Note: the PDK is modified. The flow below ran on IHP SG13G2 with a modified .lib file, in which the cells' delays, pin capacitances and power were randomly rescaled. The results are therefore not those of the original IHP SG13G2. The other PDK files (.lef, .gds, wire RC) are unchanged.

### src/rtl/o_ddr_gearbox_pkg.sv
// Shared types and constants for the parallel-to-DDR output gearbox.
package o_ddr_gearbox_pkg;

   typedef enum logic [0:0] {
      GB_IDLE = 1'b0,
      GB_RUN  = 1'b1
   } gb_state_t;

   localparam logic [1:0] IDLE_PAT_DEFAULT = 2'b00;

   // Beat counter width for a word of the given bit width (two bits per beat).
   function automatic int unsigned beat_cnt_width(input int unsigned width);
      return (width / 2 > 1) ? $clog2(width / 2) : 1;
   endfunction

endpackage

### src/rtl/o_ddr_gearbox_shifter.sv
// Loadable pair shifter: presents one 2-bit pair per beat directly from its register,
// back-filling with the idle pair so an exhausted word leaves the idle pattern on pair.
module o_ddr_gearbox_shifter
   import o_ddr_gearbox_pkg::*;
#(
   parameter int unsigned WIDTH     = 8,
   parameter bit          LSB_FIRST = 1'b1,
   parameter logic [1:0]  IDLE_PAT  = IDLE_PAT_DEFAULT
) (
   input  logic             clk,
   input  logic             rst,
   input  logic             load,
   input  logic             shift,
   input  logic [WIDTH-1:0] data,
   output logic [1:0]       pair,
   output logic             last
);

   localparam int unsigned N  = WIDTH / 2;
   localparam int unsigned CW = beat_cnt_width(WIDTH);
   localparam logic [CW-1:0] LAST_BEAT = CW'(N - 1);
   // Fill pair laid out so that the output tap reads IDLE_PAT in either bit order.
   localparam logic [1:0] FILL = LSB_FIRST ? IDLE_PAT : {IDLE_PAT[0], IDLE_PAT[1]};
   localparam logic [WIDTH-1:0] IDLE_WORD = {N{FILL}};

   logic [WIDTH-1:0] sreg;
   logic [CW-1:0]    cnt;

   always_ff @(posedge clk or posedge rst) begin
      if (rst) begin
         sreg <= IDLE_WORD;
         cnt  <= '0;
      end else if (load) begin
         sreg <= data;
         cnt  <= '0;
      end else if (shift) begin
         if (LSB_FIRST) sreg <= {FILL, sreg[WIDTH-1:2]};
         else           sreg <= {sreg[WIDTH-3:0], FILL};
         cnt <= (cnt == LAST_BEAT) ? '0 : cnt + CW'(1);
      end
   end

   assign pair = LSB_FIRST ? sreg[1:0] : {sreg[WIDTH-2], sreg[WIDTH-1]};
   assign last = (cnt == LAST_BEAT);

endmodule

### src/rtl/o_ddr_gearbox.sv
// Parallel-to-DDR gearbox: one-word hold slot behind a pair shifter, streaming
// gaplessly to the DDR output register and pulsing UF when the stream runs dry.
module o_ddr_gearbox
   import o_ddr_gearbox_pkg::*;
#(
   parameter int unsigned WIDTH     = 8,
   parameter bit          LSB_FIRST = 1'b1,
   parameter logic [1:0]  IDLE_PAT  = IDLE_PAT_DEFAULT
) (
   input  logic             C,
   input  logic             R,
   input  logic [WIDTH-1:0] D,
   input  logic             DV,
   output logic             DR,
   output logic [1:0]       Q,
   output logic             QE,
   output logic             UF
);

   gb_state_t        state, state_nx;
   logic [WIDTH-1:0] hold;
   logic             hold_full, hold_full_nx;
   logic             accept_c, load_c, shift_c, last, qe_nx, uf_nx;

   assign accept_c = DV && DR;

   always_ff @(posedge C or posedge R) begin
      if (R) state <= GB_IDLE;
      else   state <= state_nx;
   end

   always_comb begin
      state_nx = state;
      load_c   = 1'b0;
      shift_c  = 1'b0;
      uf_nx    = 1'b0;
      case (state)
         GB_IDLE: begin
            if (hold_full) begin
               load_c   = 1'b1;
               state_nx = GB_RUN;
            end
         end
         GB_RUN: begin
            if (!last) begin
               shift_c = 1'b1;
            end else if (hold_full) begin
               load_c = 1'b1;
            end else begin
               // Final shift drains the word, leaving the idle pattern on Q.
               shift_c  = 1'b1;
               uf_nx    = 1'b1;
               state_nx = GB_IDLE;
            end
         end
         default: state_nx = GB_IDLE;
      endcase
      hold_full_nx = accept_c || (hold_full && !load_c);
      qe_nx        = (state_nx == GB_RUN);
   end

   always_ff @(posedge C or posedge R) begin
      if (R) begin
         hold      <= '0;
         hold_full <= 1'b0;
         DR        <= 1'b0;
         QE        <= 1'b0;
         UF        <= 1'b0;
      end else begin
         if (accept_c) hold <= D;
         hold_full <= hold_full_nx;
         DR        <= !hold_full_nx;
         QE        <= qe_nx;
         UF        <= uf_nx;
      end
   end

   o_ddr_gearbox_shifter #(
      .WIDTH     (WIDTH),
      .LSB_FIRST (LSB_FIRST),
      .IDLE_PAT  (IDLE_PAT)
   ) u_shifter (
      .clk   (C),
      .rst   (R),
      .load  (load_c),
      .shift (shift_c),
      .data  (hold),
      .pair  (Q),
      .last  (last)
   );

endmodule

### config.mk
export PLATFORM = ihp-sg13g2
export DESIGN_NAME = o_ddr_gearbox
export DESIGN_NICKNAME = d
export VERILOG_FILES = /design/src/rtl/o_ddr_gearbox_pkg.sv /design/src/rtl/o_ddr_gearbox_shifter.sv /design/src/rtl/o_ddr_gearbox.sv
export SDC_FILE = /design/constraint.sdc
export NUM_CORES = 1
export LEC_CHECK = 0
export ABC_AREA = 1
export BUFFER_PORTS_ARGS = -buffer_cell sg13g2_buf_4
export CAP_MARGIN = 25
export CORE_AREA = 20 20 83 86
export CTS_CLUSTER_SIZE = 5
export DETAILED_ROUTE_END_ITERATION = 10
export DIE_AREA = 0 0 103 106
export LIB_FILES = /design/modified/sg13g2_stdcell_typ_1p20V_25C.lib
export PLACE_DENSITY = 0.68
export SETUP_SLACK_MARGIN = 0.15
export SLEW_MARGIN = 5
export SYNTH_ARGS = -nofsm -noshare
export SYNTH_HDL_FRONTEND = slang
export SYNTH_SLANG_ARGS = --single-unit
### constraint.sdc
create_clock -name C -period 1 [get_ports C]
set_clock_uncertainty 0.2 [all_clocks]
set_input_delay 0.2 -clock C [delete_from_list [all_inputs] [get_ports C]]
set_output_delay 0.2 -clock C [all_outputs]
set_load 0.02 [all_outputs]
### ihp-sg13g2_excerpts/config.mk
# From ihp-sg13g2/config.mk (excerpt)
# The design's config.mk overrides what is set with ?=.
export DONT_USE_CELLS += \
sg13g2_lgcp_1 \
sg13g2_sighold \
sg13g2_slgcp_1 \
sg13g2_dfrbp_2
export IO_PLACER_V ?= Metal2
export IO_PLACER_H ?= Metal3
export CORE_MARGIN ?= 17.5
export PLACE_DENSITY ?= 0.65
export MIN_ROUTING_LAYER    ?= Metal2
export MAX_ROUTING_LAYER    ?= Metal5
### ihp-sg13g2_excerpts/tech.lef
# From ihp-sg13g2/lef/sg13g2_tech.lef (excerpt)
LAYER Metal1
  TYPE ROUTING ;
  DIRECTION HORIZONTAL ;
  PITCH 0.42 ;
  WIDTH 0.16 ;
END Metal1
LAYER Metal2
  TYPE ROUTING ;
  DIRECTION VERTICAL ;
  PITCH 0.48 ;
  WIDTH 0.20 ;
END Metal2
LAYER Metal3
  TYPE ROUTING ;
  DIRECTION HORIZONTAL ;
  PITCH 0.42 ;
  WIDTH 0.20 ;
END Metal3
LAYER Metal4
  TYPE ROUTING ;
  DIRECTION VERTICAL ;
  PITCH 0.48 ;
  WIDTH 0.20 ;
END Metal4
LAYER Metal5
  TYPE ROUTING ;
  DIRECTION HORIZONTAL ;
  PITCH 0.42 ;
  WIDTH 0.20 ;
END Metal5
# From ihp-sg13g2/lef/sg13g2_stdcell.lef (excerpt)
SITE CoreSite
  CLASS CORE ;
  SIZE 0.48 BY 3.78 ;
END CoreSite
### ihp-sg13g2_excerpts/setRC.tcl
# From ihp-sg13g2/setRC.tcl (excerpt)
# kohm/um and pF/um, for estimates until the routed wires are extracted.
set_layer_rc -layer Metal2 -resistance 2.53519E-03 -capacitance 1.69121E-04
set_layer_rc -layer Metal3 -resistance 1.54329E-03 -capacitance 1.82832E-04
set_layer_rc -layer Metal4 -resistance 6.31424E-04 -capacitance 1.66454E-04
set_layer_rc -layer Metal5 -resistance 6.84051E-04 -capacitance 8.57431E-05
set_wire_rc -signal -resistance 2.07259E-03 -capacitance 1.73072E-04
set_wire_rc -clock -resistance 2.48603E-03 -capacitance 1.44812E-04
### ihp-sg13g2_excerpts/modified/cells.lib
/* Modified .lib (not the original IHP SG13G2 values) */
/* An excerpt, not the whole library; the values are the modified ones that the flow read. Cells:
   for some kinds of gate, the type with the most instances after synthesis (run 1). It also covers
   part of the worst setup path after layout (run 1). Some of that path's arcs have their delay
   table, with only the index points near the path's slews and loads. Further tables are examples,
   with their first few index points only. Other cells, attributes and tables are omitted. */
/* /design/modified/sg13g2_stdcell_typ_1p20V_25C.lib (modified) */
library (sg13g2_stdcell_typ_1p20V_25C) {
  delay_model : table_lookup;
  capacitive_load_unit (1,pf);
  leakage_power_unit : "1pW";
  time_unit : "1ns";
  voltage_unit : "1V";
  nom_voltage : 1.2;
  power_lut_template (POWER_7x7ds1) {
    variable_1 : input_transition_time;
    variable_2 : total_output_net_capacitance;
  }
  lu_table_template (TIMING_DELAY_7x7ds1) {
    variable_1 : input_net_transition;
    variable_2 : total_output_net_capacitance;
  }
  power_lut_template (passive_POWER_7x1ds1) {
    variable_1 : input_transition_time;
  }
  cell (sg13g2_a21oi_1) {
    area : 9.072;
    cell_leakage_power : 56.0937;
    pin (Y) {
      direction : "output";
      function : "!((A1*A2)+B1)";
      timing () {
        related_pin : "A1";
        timing_sense : negative_unate;
        timing_type : combinational;
        cell_rise (TIMING_DELAY_7x7ds1) {
          index_1 ("0.0186, 0.0966, 0.174");
          index_2 ("0.001, 0.0234, 0.039");
          values ( \
            "0.0272079, 0.103648, 0.155867", \
            "0.0421357, 0.122474, 0.174939", \
            "0.0503072, 0.138302, 0.191435" \
          );
        }
      }
    }
    pin (A1) {
      direction : "input";
      capacitance : 0.00382768;
    }
    pin (A2) {
      direction : "input";
      capacitance : 0.00387285;
    }
    pin (B1) {
      direction : "input";
      capacitance : 0.00365543;
    }
  }
  cell (sg13g2_buf_1) {
    area : 7.2576;
    cell_leakage_power : 60.6744;
    pin (X) {
      direction : "output";
      function : "A";
    }
    pin (A) {
      direction : "input";
      capacitance : 0.00228602;
    }
  }
  cell (sg13g2_buf_4) {
    area : 14.5152;
    pin (X) {
      direction : "output";
      function : "A";
      timing () {
        related_pin : "A";
        timing_sense : positive_unate;
        timing_type : combinational;
        cell_rise (TIMING_DELAY_7x7ds1) {
          index_1 ("0.0186, 0.0966");
          index_2 ("0.001, 0.0936");
          values ( \
            "0.0524384, 0.108389", \
            "0.0832959, 0.140122" \
          );
        }
      }
    }
    pin (A) {
      direction : "input";
      capacitance : 0.00373917;
    }
  }
  cell (sg13g2_dfrbpq_1) {
    area : 48.9888;
    cell_leakage_power : 316.52;
    pin (Q) {
      direction : "output";
      function : "IQ";
      timing () {
        related_pin : "CLK";
        timing_sense : non_unate;
        timing_type : rising_edge;
        cell_rise (TIMING_DELAY_7x7ds1) {
          index_1 ("0.0186, 0.0966");
          index_2 ("0.0234, 0.039");
          values ( \
            "0.166167, 0.198654", \
            "0.194776, 0.227351" \
          );
        }
      }
    }
    pin (CLK) {
      direction : "input";
      capacitance : 0.00329592;
      internal_power () {
        rise_power (passive_POWER_7x1ds1) {
          index_1 ("0.0186, 0.0966, 0.174");
          values ( \
            "0.00994212, 0.00959445, 0.00961821" \
          );
        }
      }
    }
    pin (D) {
      direction : "input";
      capacitance : 0.00168935;
    }
    pin (RESET_B) {
      direction : "input";
      capacitance : 0.00605313;
    }
    ff (IQ,IQN) {
      clear : "RESET_B'";
      clocked_on : "CLK";
      next_state : "D";
    }
  }
  cell (sg13g2_inv_1) {
    area : 5.4432;
    cell_leakage_power : 37.8019;
    pin (Y) {
      direction : "output";
      function : "!(A)";
      timing () {
        related_pin : "A";
        timing_sense : negative_unate;
        timing_type : combinational;
        cell_rise (TIMING_DELAY_7x7ds1) {
          index_1 ("0.0186, 0.0966, 0.174");
          index_2 ("0.001, 0.0234");
          values ( \
            "0.0143953, 0.0594278", \
            "0.0278834, 0.0891653", \
            "0.0346215, 0.112721" \
          );
        }
      }
    }
    pin (A) {
      direction : "input";
      capacitance : 0.00349829;
    }
  }
  cell (sg13g2_nand2_1) {
    area : 7.2576;
    cell_leakage_power : 37.373;
    pin (Y) {
      direction : "output";
      function : "!(A*B)";
      timing () {
        related_pin : "A";
        timing_sense : negative_unate;
        timing_type : combinational;
        cell_rise (TIMING_DELAY_7x7ds1) {
          index_1 ("0.0186, 0.0966");
          index_2 ("0.001, 0.0234, 0.039");
          values ( \
            "0.0136308, 0.0521162, 0.0780576", \
            "0.0262234, 0.0777078, 0.104575" \
          );
        }
      }
      internal_power () {
        related_pin : "B";
        rise_power (POWER_7x7ds1) {
          index_1 ("0.0186, 0.0966, 0.174");
          index_2 ("0.001, 0.0234");
          values ( \
            "0.00157288, 0.00169185", \
            "0.00144987, 0.00158208", \
            "0.00154368, 0.00153236" \
          );
        }
      }
    }
    pin (A) {
      direction : "input";
      capacitance : 0.00308795;
    }
    pin (B) {
      direction : "input";
      capacitance : 0.00318659;
    }
  }
  cell (sg13g2_nor2_2) {
    area : 10.8864;
    cell_leakage_power : 121.079;
    pin (Y) {
      direction : "output";
      function : "!(A+B)";
      timing () {
        related_pin : "A";
        timing_sense : negative_unate;
        timing_type : combinational;
        cell_rise (TIMING_DELAY_7x7ds1) {
          index_1 ("0.0186, 0.0966, 0.174");
          index_2 ("0.001, 0.0234, 0.039");
          values ( \
            "0.0382128, 0.103017, 0.147013", \
            "0.0608463, 0.132791, 0.177559", \
            "0.0723527, 0.155908, 0.203288" \
          );
        }
      }
    }
    pin (A) {
      direction : "input";
      capacitance : 0.00580332;
    }
    pin (B) {
      direction : "input";
      capacitance : 0.00560432;
    }
  }
  cell (sg13g2_o21ai_1) {
    area : 9.072;
    cell_leakage_power : 88.648;
    pin (Y) {
      direction : "output";
      function : "!((A1+A2)*B1)";
      timing () {
        related_pin : "A1";
        timing_sense : negative_unate;
        timing_type : combinational;
        cell_rise (TIMING_DELAY_7x7ds1) {
          index_1 ("0.0186, 0.0966");
          index_2 ("0.001, 0.0234");
          values ( \
            "0.0487943, 0.163248", \
            "0.0696043, 0.186903" \
          );
        }
      }
      internal_power () {
        related_pin : "B1";
        rise_power (POWER_7x7ds1) {
          index_1 ("0.0186, 0.0966");
          index_2 ("0.001, 0.0234");
          values ( \
            "0.00172614, 0.00224959", \
            "0.00156982, 0.00200902" \
          );
        }
      }
    }
    pin (A1) {
      direction : "input";
      capacitance : 0.00306811;
    }
    pin (A2) {
      direction : "input";
      capacitance : 0.00303995;
    }
    pin (B1) {
      direction : "input";
      capacitance : 0.00292076;
    }
  }
}
The following results are with the modified .lib, not the original.
======== The excerpt's cells in the synthesized netlist (run 1) ========
cells by type
  cell type                     number  area of all instances (um^2)
  nand2_1                       25      181.4
  dfrbpq_1                      22      1,077.8
  inv_1                         19      103.4
  o21ai_1                       12      108.9
  a21oi_1                       6       54.4
  buf_1                         3       21.8
  nor2_2                        1       10.9
  types not in the excerpt (7)  21      235.9
  all cells                     109     1,794.4

======== Slew, load and delay along the final worst setup path (run 1) ========
With extracted wires. A load is pins plus wire; the timer also models wire resistance, so a delay can differ from the table's value at that load.
start of the path
  path type ............................... reg2out
  launch clock arrival .................... 0.1415 ns
arcs
  cell type  timing arc  transitions  input wire delay (ns)  input transition (ns)  output load (pF)  arc delay (ns)  arrival at the output (ns)
  dfrbpq_1   CLK->Q      rise->rise   0.0000                 0.0511                 0.0237            0.1785          0.3200
  buf_4      A->X        rise->rise   0.0002                 0.0766                 0.0230            0.0887          0.4089
end of the path
  data arrival time ....................... 0.4093 ns
  required time ........................... 0.6000 ns
  slack ................................... 0.1907 ns

The following results are with the modified .lib, not the original.
==> results.json, run 1 <==
{
  "outcome": "complete, but fails checks",
  "violations": "negative hold slack",
  "synth_seq_cells": 22,
  "tapCellCount": 0,
  "internal_power_uw": 1822,
  "p_leak_uw": 0.06575,
  "cp-start-kind": "register",
  "root_buffer": "buf_2",
  "holdBufCountCts": 8,
  "arrival_ns": 0.41,
  "portBuffers": 15,
  "clock_path_buffers": 2,
  "n_antenna_cell": 0,
  "ioPinCount": 16,
  "antenna_left": 0,
  "end_kind": "primary output",
  "reg2reg_depth": 4,
  "ys_types": 14,
  "grt_overflow_total": 0,
  "wl_metal3_um": 1111,
  "dpl.hpwl_um": 2010,
  "routed_via_density": 5.063,
  "critPathKind": "reg2out",
  "routed_wl_um": 2643,
  "drt-wirelength-per-cell_um": 18.61,
  "grt_pass1_vias": 764,
  "slew_viol_final": 0,
  "drv_fanout": 0,
  "swShare_pct": 29.21,
  "grt_pass1_wl_um": 4392,
  "maxCapViolations": 0,
  "cp.required_ns": 0.60,
  "seqPwrFrac_pct": 64.5,
  "grt_max_degree": 9,
  "place_congestion": 0.4931,
  "comb_power_share_pct": 24.8,
  "yosys_warnings": 1,
  "irDropWorstVdd_v": 0.005719,
  "area_growth_pct": 22.14,
  "clock_sinks": 22,
  "fin_nets": 153,
  "path_clk_slew_ns": 0.05,
  "crit_family": "flip-flops",
  "dp.cells": 127,
  "slew_headroom_pct": 92.30,
  "pwr-share-clk_pct": 10.7,
  "clk_latency_ns": 0.14,
  "timing.fmax_ghz": 1.236,
  "route.metal4.wl_um": 28,
  "p_per_area_nw_per_um2": 1175,
  "syn_area_um2": 1794,
  "layout_common_cells": "nand2_1, dfrbpq_1, inv_1",
  "power.switching_uw": 751.9,
  "tns_ns": 0,
  "hold_viol_final": 2,
  "drc_errors": 0,
  "final-setup-viol-count": 0,
  "drt_iter0_markers": 48,
  "r2r-start": "hold_full",
  "cp.depth": 1,
  "fillers": 202,
  "hold_ws_ns": -0.001783,
  "grt_antenna_before_repair": 0,
  "hold_class": "in2reg",
  "tightest_slew_ns": 0.1931,
  "synth_nets": 120,
  "r2r_setup_slack_ns": 0.21,
  "crit_chain": "buf_4",
  "cpPeakStageDelay_ns": 0.18,
  "period_minus_slack_ns": 0.8093,
  "cts_buffers": 5,
  "critPathBufInv": 1,
  "dr.pass1.iters": 6,
  "r2r-end": "u_shifter.sreg[1]",
  "dr_total_vias": 719,
  "cp_slowest_cell": "dfrbpq_1",
  "core_area_um2": 3774,
  "wl_metal2_um": 1502,
  "drive_gt1_share_pct": 20.42,
  "num_rows": 16,
  "dieArea_um2": 10920,
  "syn_area_per_cell_um2": 16.46,
  "cts_tree": "done",
  "yosysSeqAreaShare_pct": 60.06,
  "htree_num_levels": 2,
  "final_common_cell": "nand2_1",
  "period_share_pct": 80.93,
  "final_cells": 142,
  "die_height_um": 106,
  "rsz0062_at_grt": "false",
  "initial_utilization_pct": 47.55,
  "syn_inst": 109,
  "die_x_um": 103,
  "crit_start": "QE",
  "crit_end": "QE",
  "postCtsSetupBuffers": 0,
  "groute.usage.overall_pct": 3.738,
  "crit_path_max_fanout": 4
}
==> how the worst min path moves through the flow <==
| stage | startpoint | endpoint | cells after the start |
|---|---|---|---|
| 2_1_floorplan | hold[0] | hold[0] | 2 |
| 3_3_place_gp | hold[1] | hold[1] | 2 |
| 3_5_place_dp | u_shifter.sreg[6] | u_shifter.sreg[6] | 2 |
| 4_1_cts | DV | hold[5] | 3 |
| 5_1_grt | DV | hold[5] | 3 |
| 6_report | DV | hold[5] | 3 |
==> registers in the layout, indices dropped and copies added (netlist names) <==
signal          flops
QE                  1
hold_full           1
DR                  1
u_shifter.sreg      8
u_shifter.cnt       2
hold                8
UF                  1
==> routing by layer <==
| layer | track usage [%] | share of wire (%) |
|---|---|---|
| Metal5 | 0 | 0 |
| Metal4 | 0 | 1.1 |
| Metal3 | 5.859 | 42 |
| Metal2 | 9.655 | 57 |
==> cell families (layout without fill, tap and decap cells) <==
logic type / count (synthesis) / after routing / share of synthesized area, %
simple gates: 44 / 44 / 20.12
flops: 22 / 22 / 60.06
buf+inv: 24 / 57 / 9.909
compound gates: 19 / 19 / 9.909
==> timing repair <==
action                                  4_1_cts  5_1_grt
hold endpoints to repair                      8        1
endpoints found under the setup margin        0        1
resized for setup                             0        0
==> final cells by class <==
cell class,count,area (µm²),area share (%)
clock buffers,5,45.36,2.070
clock inverters,2,10.89,0.4967
inverters,20,110.7,5.050
multi-input cells,63,538.9,24.59
flip-flops and latches,22,1078,49.17
repair buffers,30,408.2,18.63
==> synthesized netlist by cell type <==
master    count  area (µm²)
a21oi_1       6       54.43
a21oi_2       1       14.52
buf_1         3       21.77
buf_16        1       45.36
dfrbpq_1     22        1078
inv_1        19       103.4
inv_2         1       7.258
nand2_1      25       181.4
nand2_2       4       43.55
nand3_1      12       108.9
nor2_1        1       7.258
nor2_2        1       10.89
nor3_1        1       9.072
o21ai_1      12       108.9
==> through the flow <==
| step | power, µW | utilization (%) | worst slack [ns] | cell area [µm²] |
|---|---|---|---|---|
| finish | 2574 | 58.08 | 0.1907 | 2192 |
| global route | 2740 | 58.08 | 0.1535 | 2192 |
| CTS | 2600 | 58.08 | 0.1785 | 2192 |
| detailed placement | 2309 | 53.13 | 0.1857 | 2005 |
| global placement | 2287 | 53.13 | 0.1822 | 2005 |
| floorplan | 2134 | - | 0.1602 | 1794 |
==> power groups by stage <==
stage	clock network, µW	logic, µW	registers (µW)
6_report	276	639	1660
5_1_grt	326	722	1690
4_1_cts	287	646	1670
3_5_place_dp	0	629	1680
3_3_place_gp	0	614	1670
2_1_floorplan	0	475	1660
==> worst register-to-register path, stage delays in order (launching register included) <==
cell and delay [ns]:
dfrbpq_1 0.18, nor2_2 0.18, buf_1 0.11, nand2_1 0.03, nand3_1 0.02
(Power assumes the default switching activity.)
==> run 2: changes to the inputs <==
- clock period: 1 -> 0.8 ns (I/O delays scaled with it)
The following results are with the modified .lib, not the original.
==> run 2 against run 1 <==
The run still ends with negative hold slack unresolved. Flip-flop and latch count is the same. Worst hold slack lost 0.065 ns. Worst setup slack lost 0.11 ns. Final cell count grew 0.70%. Die area is the same. Critical path depth grew 4. Critical path type is now reg2reg.
==> results.json, run 2 (same netlist as run 1, synthesis figures left out) <==
{
  "violations": "negative hold slack",
  "regArea_um2": 1090,
  "total_power_uw": 3617,
  "irDropWorstVdd_v": 0.02171,
  "hold_viol_final": 8,
  "crit_chain": "buf_8, nor2_2, buf_8, nand2_2, a21oi_2",
  "period_minus_slack_ns": 0.7242,
  "cts_tree": "done",
  "route.metal4.wl_um": 12,
  "reg2reg_depth": 5,
  "tns_ns": 0,
  "dr.pass1.iters": 4,
  "critPathKind": "reg2reg",
  "cpPeakStageDelay_ns": 0.15,
  "routed_via_density": 5.287,
  "slew_headroom_pct": 95.79,
  "die_x_um": 103,
  "dieArea_um2": 10920,
  "r2r_setup_slack_ns": 0.08,
  "core_area_um2": 3774,
  "num_rows": 16,
  "hold_path_depth": 3,
  "n_antenna_cell": 0,
  "end_kind": "register",
  "final_common_cell": "inv_1",
  "p_per_area_nw_per_um2": 1530,
  "min_from": "D[4]",
  "wl_metal2_um": 1490,
  "clock_sinks": 22,
  "drv_fanout": 0,
  "grt_antenna_before_repair": 0,
  "ioPinCount": 16,
  "clk_latency_ns": 0.14,
  "drive_gt1_share_pct": 39.16,
  "grt_max_degree": 9,
  "groute.usage.overall_pct": 3.998,
  "r2r-start": "QE",
  "fillers": 187,
  "cp.required_ns": 0.66,
  "grt_pass1_vias": 803,
  "area_growth_pct": 31.75,
  "grt_pass1_wl_um": 4795,
  "dr_total_vias": 756,
  "arrival_ns": 0.59,
  "initial_utilization_pct": 47.55,
  "maxCapViolations": 0,
  "period_share_pct": 90.53,
  "cts_buffers": 5,
  "antenna_left": 0,
  "hold_end": "hold[4]",
  "drt-wirelength-per-cell_um": 19.00,
  "drt_iter0_markers": 56,
  "root_buffer": "buf_2",
  "fin_nets": 154,
  "path_clk_slew_ns": 0.05,
  "crit_path_max_fanout": 5,
  "drc_errors": 0,
  "portBuffers": 15,
  "setup_ws_ns": 0.07578,
  "htree_num_levels": 2,
  "cp-start-kind": "register",
  "final-setup-viol-count": 0,
  "wl_metal3_um": 1210,
  "place_congestion": 0.4928,
  "cp_slowest_cell": "dfrbpq_2",
  "hold_class": "in2reg",
  "dpl.hpwl_um": 1960,
  "multi_input_area_um2": 567.9,
  "hold_ws_ns": -0.06631,
  "layout_common_cells": "inv_1, nand2_1, dfrbpq_1",
  "outcome": "complete, but fails checks",
  "cpMostUsedCell": "buf_8",
  "pre_cts_slack_ns": 0.09027,
  "r2r-end": "u_shifter.cnt[1]",
  "p_leak_uw": 0.06348,
  "reg.largest.list": "hold x8, u_shifter.sreg x8, u_shifter.cnt x2",
  "clock_path_buffers": 2,
  "routed_wl_um": 2717,
  "rsz0062_at_grt": "true",
  "grt_overflow_total": 0,
  "tapCellCount": 0,
  "slew_viol_final": 0,
  "tightest_slew_ns": 0.1056,
  "die_height_um": 106,
  "timing.fmax_ghz": 1.381
}
[run 2: worst max path at each step]
stage,start,end,cells past startpoint
after CTS,QE,QE,1
final,QE,u_shifter.cnt[1],5
after global placement,DV,hold[1],4
after global routing,QE,u_shifter.cnt[1],5
after floorplan,hold_full,u_shifter.cnt[1],4
after detailed placement,DV,hold[3],4
[run 2: per-layer routing]
metal	global-route usage [%]	share of wire, %	vias up
Metal5	0	0.15	-
Metal4	0	0.44	2
Metal2	10.53	55	321
Metal1	-	-	425
Metal3	6.122	45	8
[run 2: per-stage QoR]
step | area (µm²) | utilization (%) | std cells
2_1_floorplan | 1804 | - | 109
3_3_place_gp | 2045 | 54.18 | 128
3_5_place_dp | 2045 | 54.18 | 128
4_1_cts | 2324 | 61.59 | 142
5_1_grt | 2364 | 62.64 | 143
6_report | 2364 | 62.64 | 143
[run 2: where the power goes]
part	switching [µW]	internal, µW
registers	210	1920
logic	590	545
clock network	252	103
total	1050	2560
[run 2: timing repair]
| item | 4_1_cts | 5_1_grt |
|---|---|---|
| resized for setup | 28 | 7 |
| hold endpoints to repair | 8 | 8 |
| pin swaps | 9 | 2 |
| setup buffers | 7 | 1 |
| endpoints found under the setup margin | 19 | 27 |
[run 2: area by class of cell]
class | instances | area share [%]
flip-flops and latches | 22 | 46.12
multi-input cells | 63 | 24.02
clock buffers | 5 | 1.919
repair buffers | 31 | 22.49
inverters | 20 | 4.988
clock inverters | 2 | 0.4605
[run 2: critical path: cells and delay by family, from the launching register on]
| family | cells | cell delay (ns) |
|---|---|---|
| compound gates | 1 | 0.03 |
| buf+inv | 2 | 0.14 |
| flops | 1 | 0.15 |
| simple gates | 2 | 0.12 |
==> run 3: changes to the inputs <==
- CORE_AREA: 20 20 83 86 -> 18 18 81 84
- DIE_AREA: 0 0 103 106 -> 0 0 99 102
- PLACE_DENSITY: 0.68 -> 0.7
- SYNTH_HIERARCHICAL: default -> 1
The following results are with the modified .lib, not the original.
==> run 3 against run 2 <==
The flow still finishes with violations (negative hold slack). Sequential share of layout area is 2.2 points lower. Via count is 8.2% higher. Clock power is 2% higher. Largest cell class unchanged.
==> results.json, run 3 <==
{
  "outcome": "complete, but fails checks",
  "violations": "negative hold slack",
  "cts_tree": "done",
  "yosysMostFrequentCell": "nand2_1",
  "die_height_um": 102,
  "drt_iter0_markers": 69,
  "layout_common_cells": "nand3_1, nand2_1, nand2_2",
  "hold_ws_ns": -0.08095,
  "drv_fanout": 0,
  "dpl_cell_area_um2": 2076,
  "ioPinCount": 16,
  "root_buffer": "buf_2",
  "portBuffers": 15,
  "grt_antenna_before_repair": 0,
  "syn_area_per_cell_um2": 17.06,
  "yosysTopAreaCell": "dfrbpq_1",
  "period_minus_slack_ns": 0.7586,
  "reg2reg_depth": 8,
  "finalInstanceArea_um2": 2484,
  "end_kind": "register",
  "grt_pass1_vias": 865,
  "dieArea_um2": 10100,
  "slew_viol_final": 0,
  "final_common_cell": "nand3_1",
  "critPathKind": "reg2reg",
  "slew_headroom_pct": 94.62,
  "fin_nets": 163,
  "p_leak_uw": 0.06840,
  "maxCapViolations": 0,
  "grt_max_degree": 9,
  "tapCellCount": 0,
  "arrival_ns": 0.62,
  "comb_power_share_pct": 38.6,
  "path_clk_slew_ns": 0.05,
  "yosysTopAreaCellShare_pct": 57.95,
  "groute.usage.overall_pct": 4.871,
  "synth_seq_cells": 22,
  "seqPwrFrac_pct": 52.6,
  "r2r-start": "u_shifter/cnt[0]",
  "total_power_uw": 4100,
  "area_growth_pct": 33.56,
  "routed_wl_um": 3133,
  "hold_class": "in2reg",
  "pre_cts_slack_ns": 0.02872,
  "synth.area.top_cells": "dfrbpq_1, nand2_1, nand3_1",
  "drive_gt1_share_pct": 42.11,
  "setup_ws_ns": 0.04137,
  "grt_overflow_total": 0,
  "tns_ns": 0,
  "r2r_setup_slack_ns": 0.04,
  "dr.pass1.iters": 3,
  "num_rows": 17,
  "power.switching_uw": 1345,
  "ys_types": 13,
  "rsz0062_at_grt": "true",
  "die_x_um": 99,
  "synth_nets": 120,
  "routed_via_density": 5.382,
  "yosys_warnings": 4,
  "clock_sinks": 22,
  "n_antenna_cell": 0,
  "cts_buffers": 5,
  "syn_inst": 109,
  "clk_latency_ns": 0.15,
  "initial_utilization_pct": 46.38,
  "timing.fmax_ghz": 1.318,
  "irDropWorstVdd_v": 0.06966,
  "swShare_pct": 32.81,
  "final-setup-viol-count": 0,
  "syn_area_um2": 1860,
  "drc_errors": 0,
  "period_share_pct": 94.83,
  "crit_end": "u_shifter/sreg[4]",
  "cp-start-kind": "register",
  "synth_flop_cell": "dfrbpq_1",
  "clock_path_buffers": 2,
  "grt_pass1_wl_um": 5155,
  "crit_start": "u_shifter/cnt[0]",
  "dr_total_vias": 818,
  "drt-wirelength-per-cell_um": 20.61,
  "synth_commonest_cells": "nand2_1, nand3_1, dfrbpq_1",
  "yosysSeqAreaShare_pct": 57.95,
  "cp.required_ns": 0.66,
  "pwr-share-clk_pct": 8.8,
  "place_congestion": 0.4898,
  "p_per_area_nw_per_um2": 1650,
  "internal_power_uw": 2754,
  "dpl.hpwl_um": 2185,
  "antenna_left": 0,
  "core_area_um2": 4010,
  "htree_num_levels": 2,
  "r2r-end": "u_shifter/sreg[4]",
  "crit_path_max_fanout": 7,
  "reg.largest.list": "hold x8, u_shifter/sreg x8, u_shifter/cnt x2",
  "hold_viol_final": 8,
  "tightest_slew_ns": 0.1348
}
[run 3: area by class of cell]
type | count | area [µm²]
clock inverter | 2 | 10.89
timing repair buffer | 41 | 595.1
fill | 198 | 1526
inverter | 15 | 127.0
clock buffer | 5 | 45.36
sequential | 22 | 1092
multi-input combinational | 67 | 613.3
[run 3: what timing repair did]
item / in CTS / in global routing
hold endpoints to repair: 8 / 8
gates resized for setup: 20 / 20
setup buffers: 11 / 3
cloned: 0 / 0
endpoints found under the setup margin: 17 / 26
pin swaps: 8 / 12
[run 3: cells by family after synthesis]
family / count (synthesis) / synth area share [%]
AOI/OAI and AO/OA: 6 / 2.927
buffers and inverters: 20 / 12.59
DFF: 22 / 57.95
and+or+nand+nor: 61 / 26.54
[run 3: worst max-delay path, stage by stage, from the launching register on]
cell and delay (ns):
dfrbpq_2 0.15, nand2_2 0.04, inv_4 0.03, inv_4 0.02, a21oi_2 0.09, inv_8 0.04, buf_1 0.05, nand3_1 0.02
nand3_1 0.05
[run 3: routing by layer]
layer / global-route usage [%] / up-vias / wire (µm)
Metal3: 7.098 / 10 / 1260
Metal4: 0 / 0 / 31
Metal5: 0 / - / 0
Metal1: - / 445 / -
Metal2: 12.98 / 363 / 1840
[run 3: through the flow]
stage | util, % | instances
global placement | 51.76 | 129
detailed placement | 51.76 | 129
CTS | 58.60 | 147
floorplan | - | 109
global route | 61.95 | 152
finish | 61.95 | 152
[run 3: worst min path at each step]
stage                 start  endpoint  slack (ns)  cells past startpoint
finish                 D[3]   hold[3]       -0.08                      3
global route           D[3]   hold[3]       -0.09                      3
CTS                    D[6]   hold[6]       -0.09                      3
detailed placement  hold[1]   hold[1]      -0.003                      2
global placement    hold[4]   hold[4]      -0.003                      2
floorplan           hold[0]   hold[0]       -0.01                      2
[run 3: power groups by stage]
stage | registers (µW) | logic, µW | clock network (µW)
2_1_floorplan | 2110 | 907 | 0
3_3_place_gp | 2120 | 1050 | 0
3_5_place_dp | 2130 | 1090 | 0
4_1_cts | 2130 | 1410 | 361
5_1_grt | 2200 | 1750 | 405
6_report | 2160 | 1580 | 360
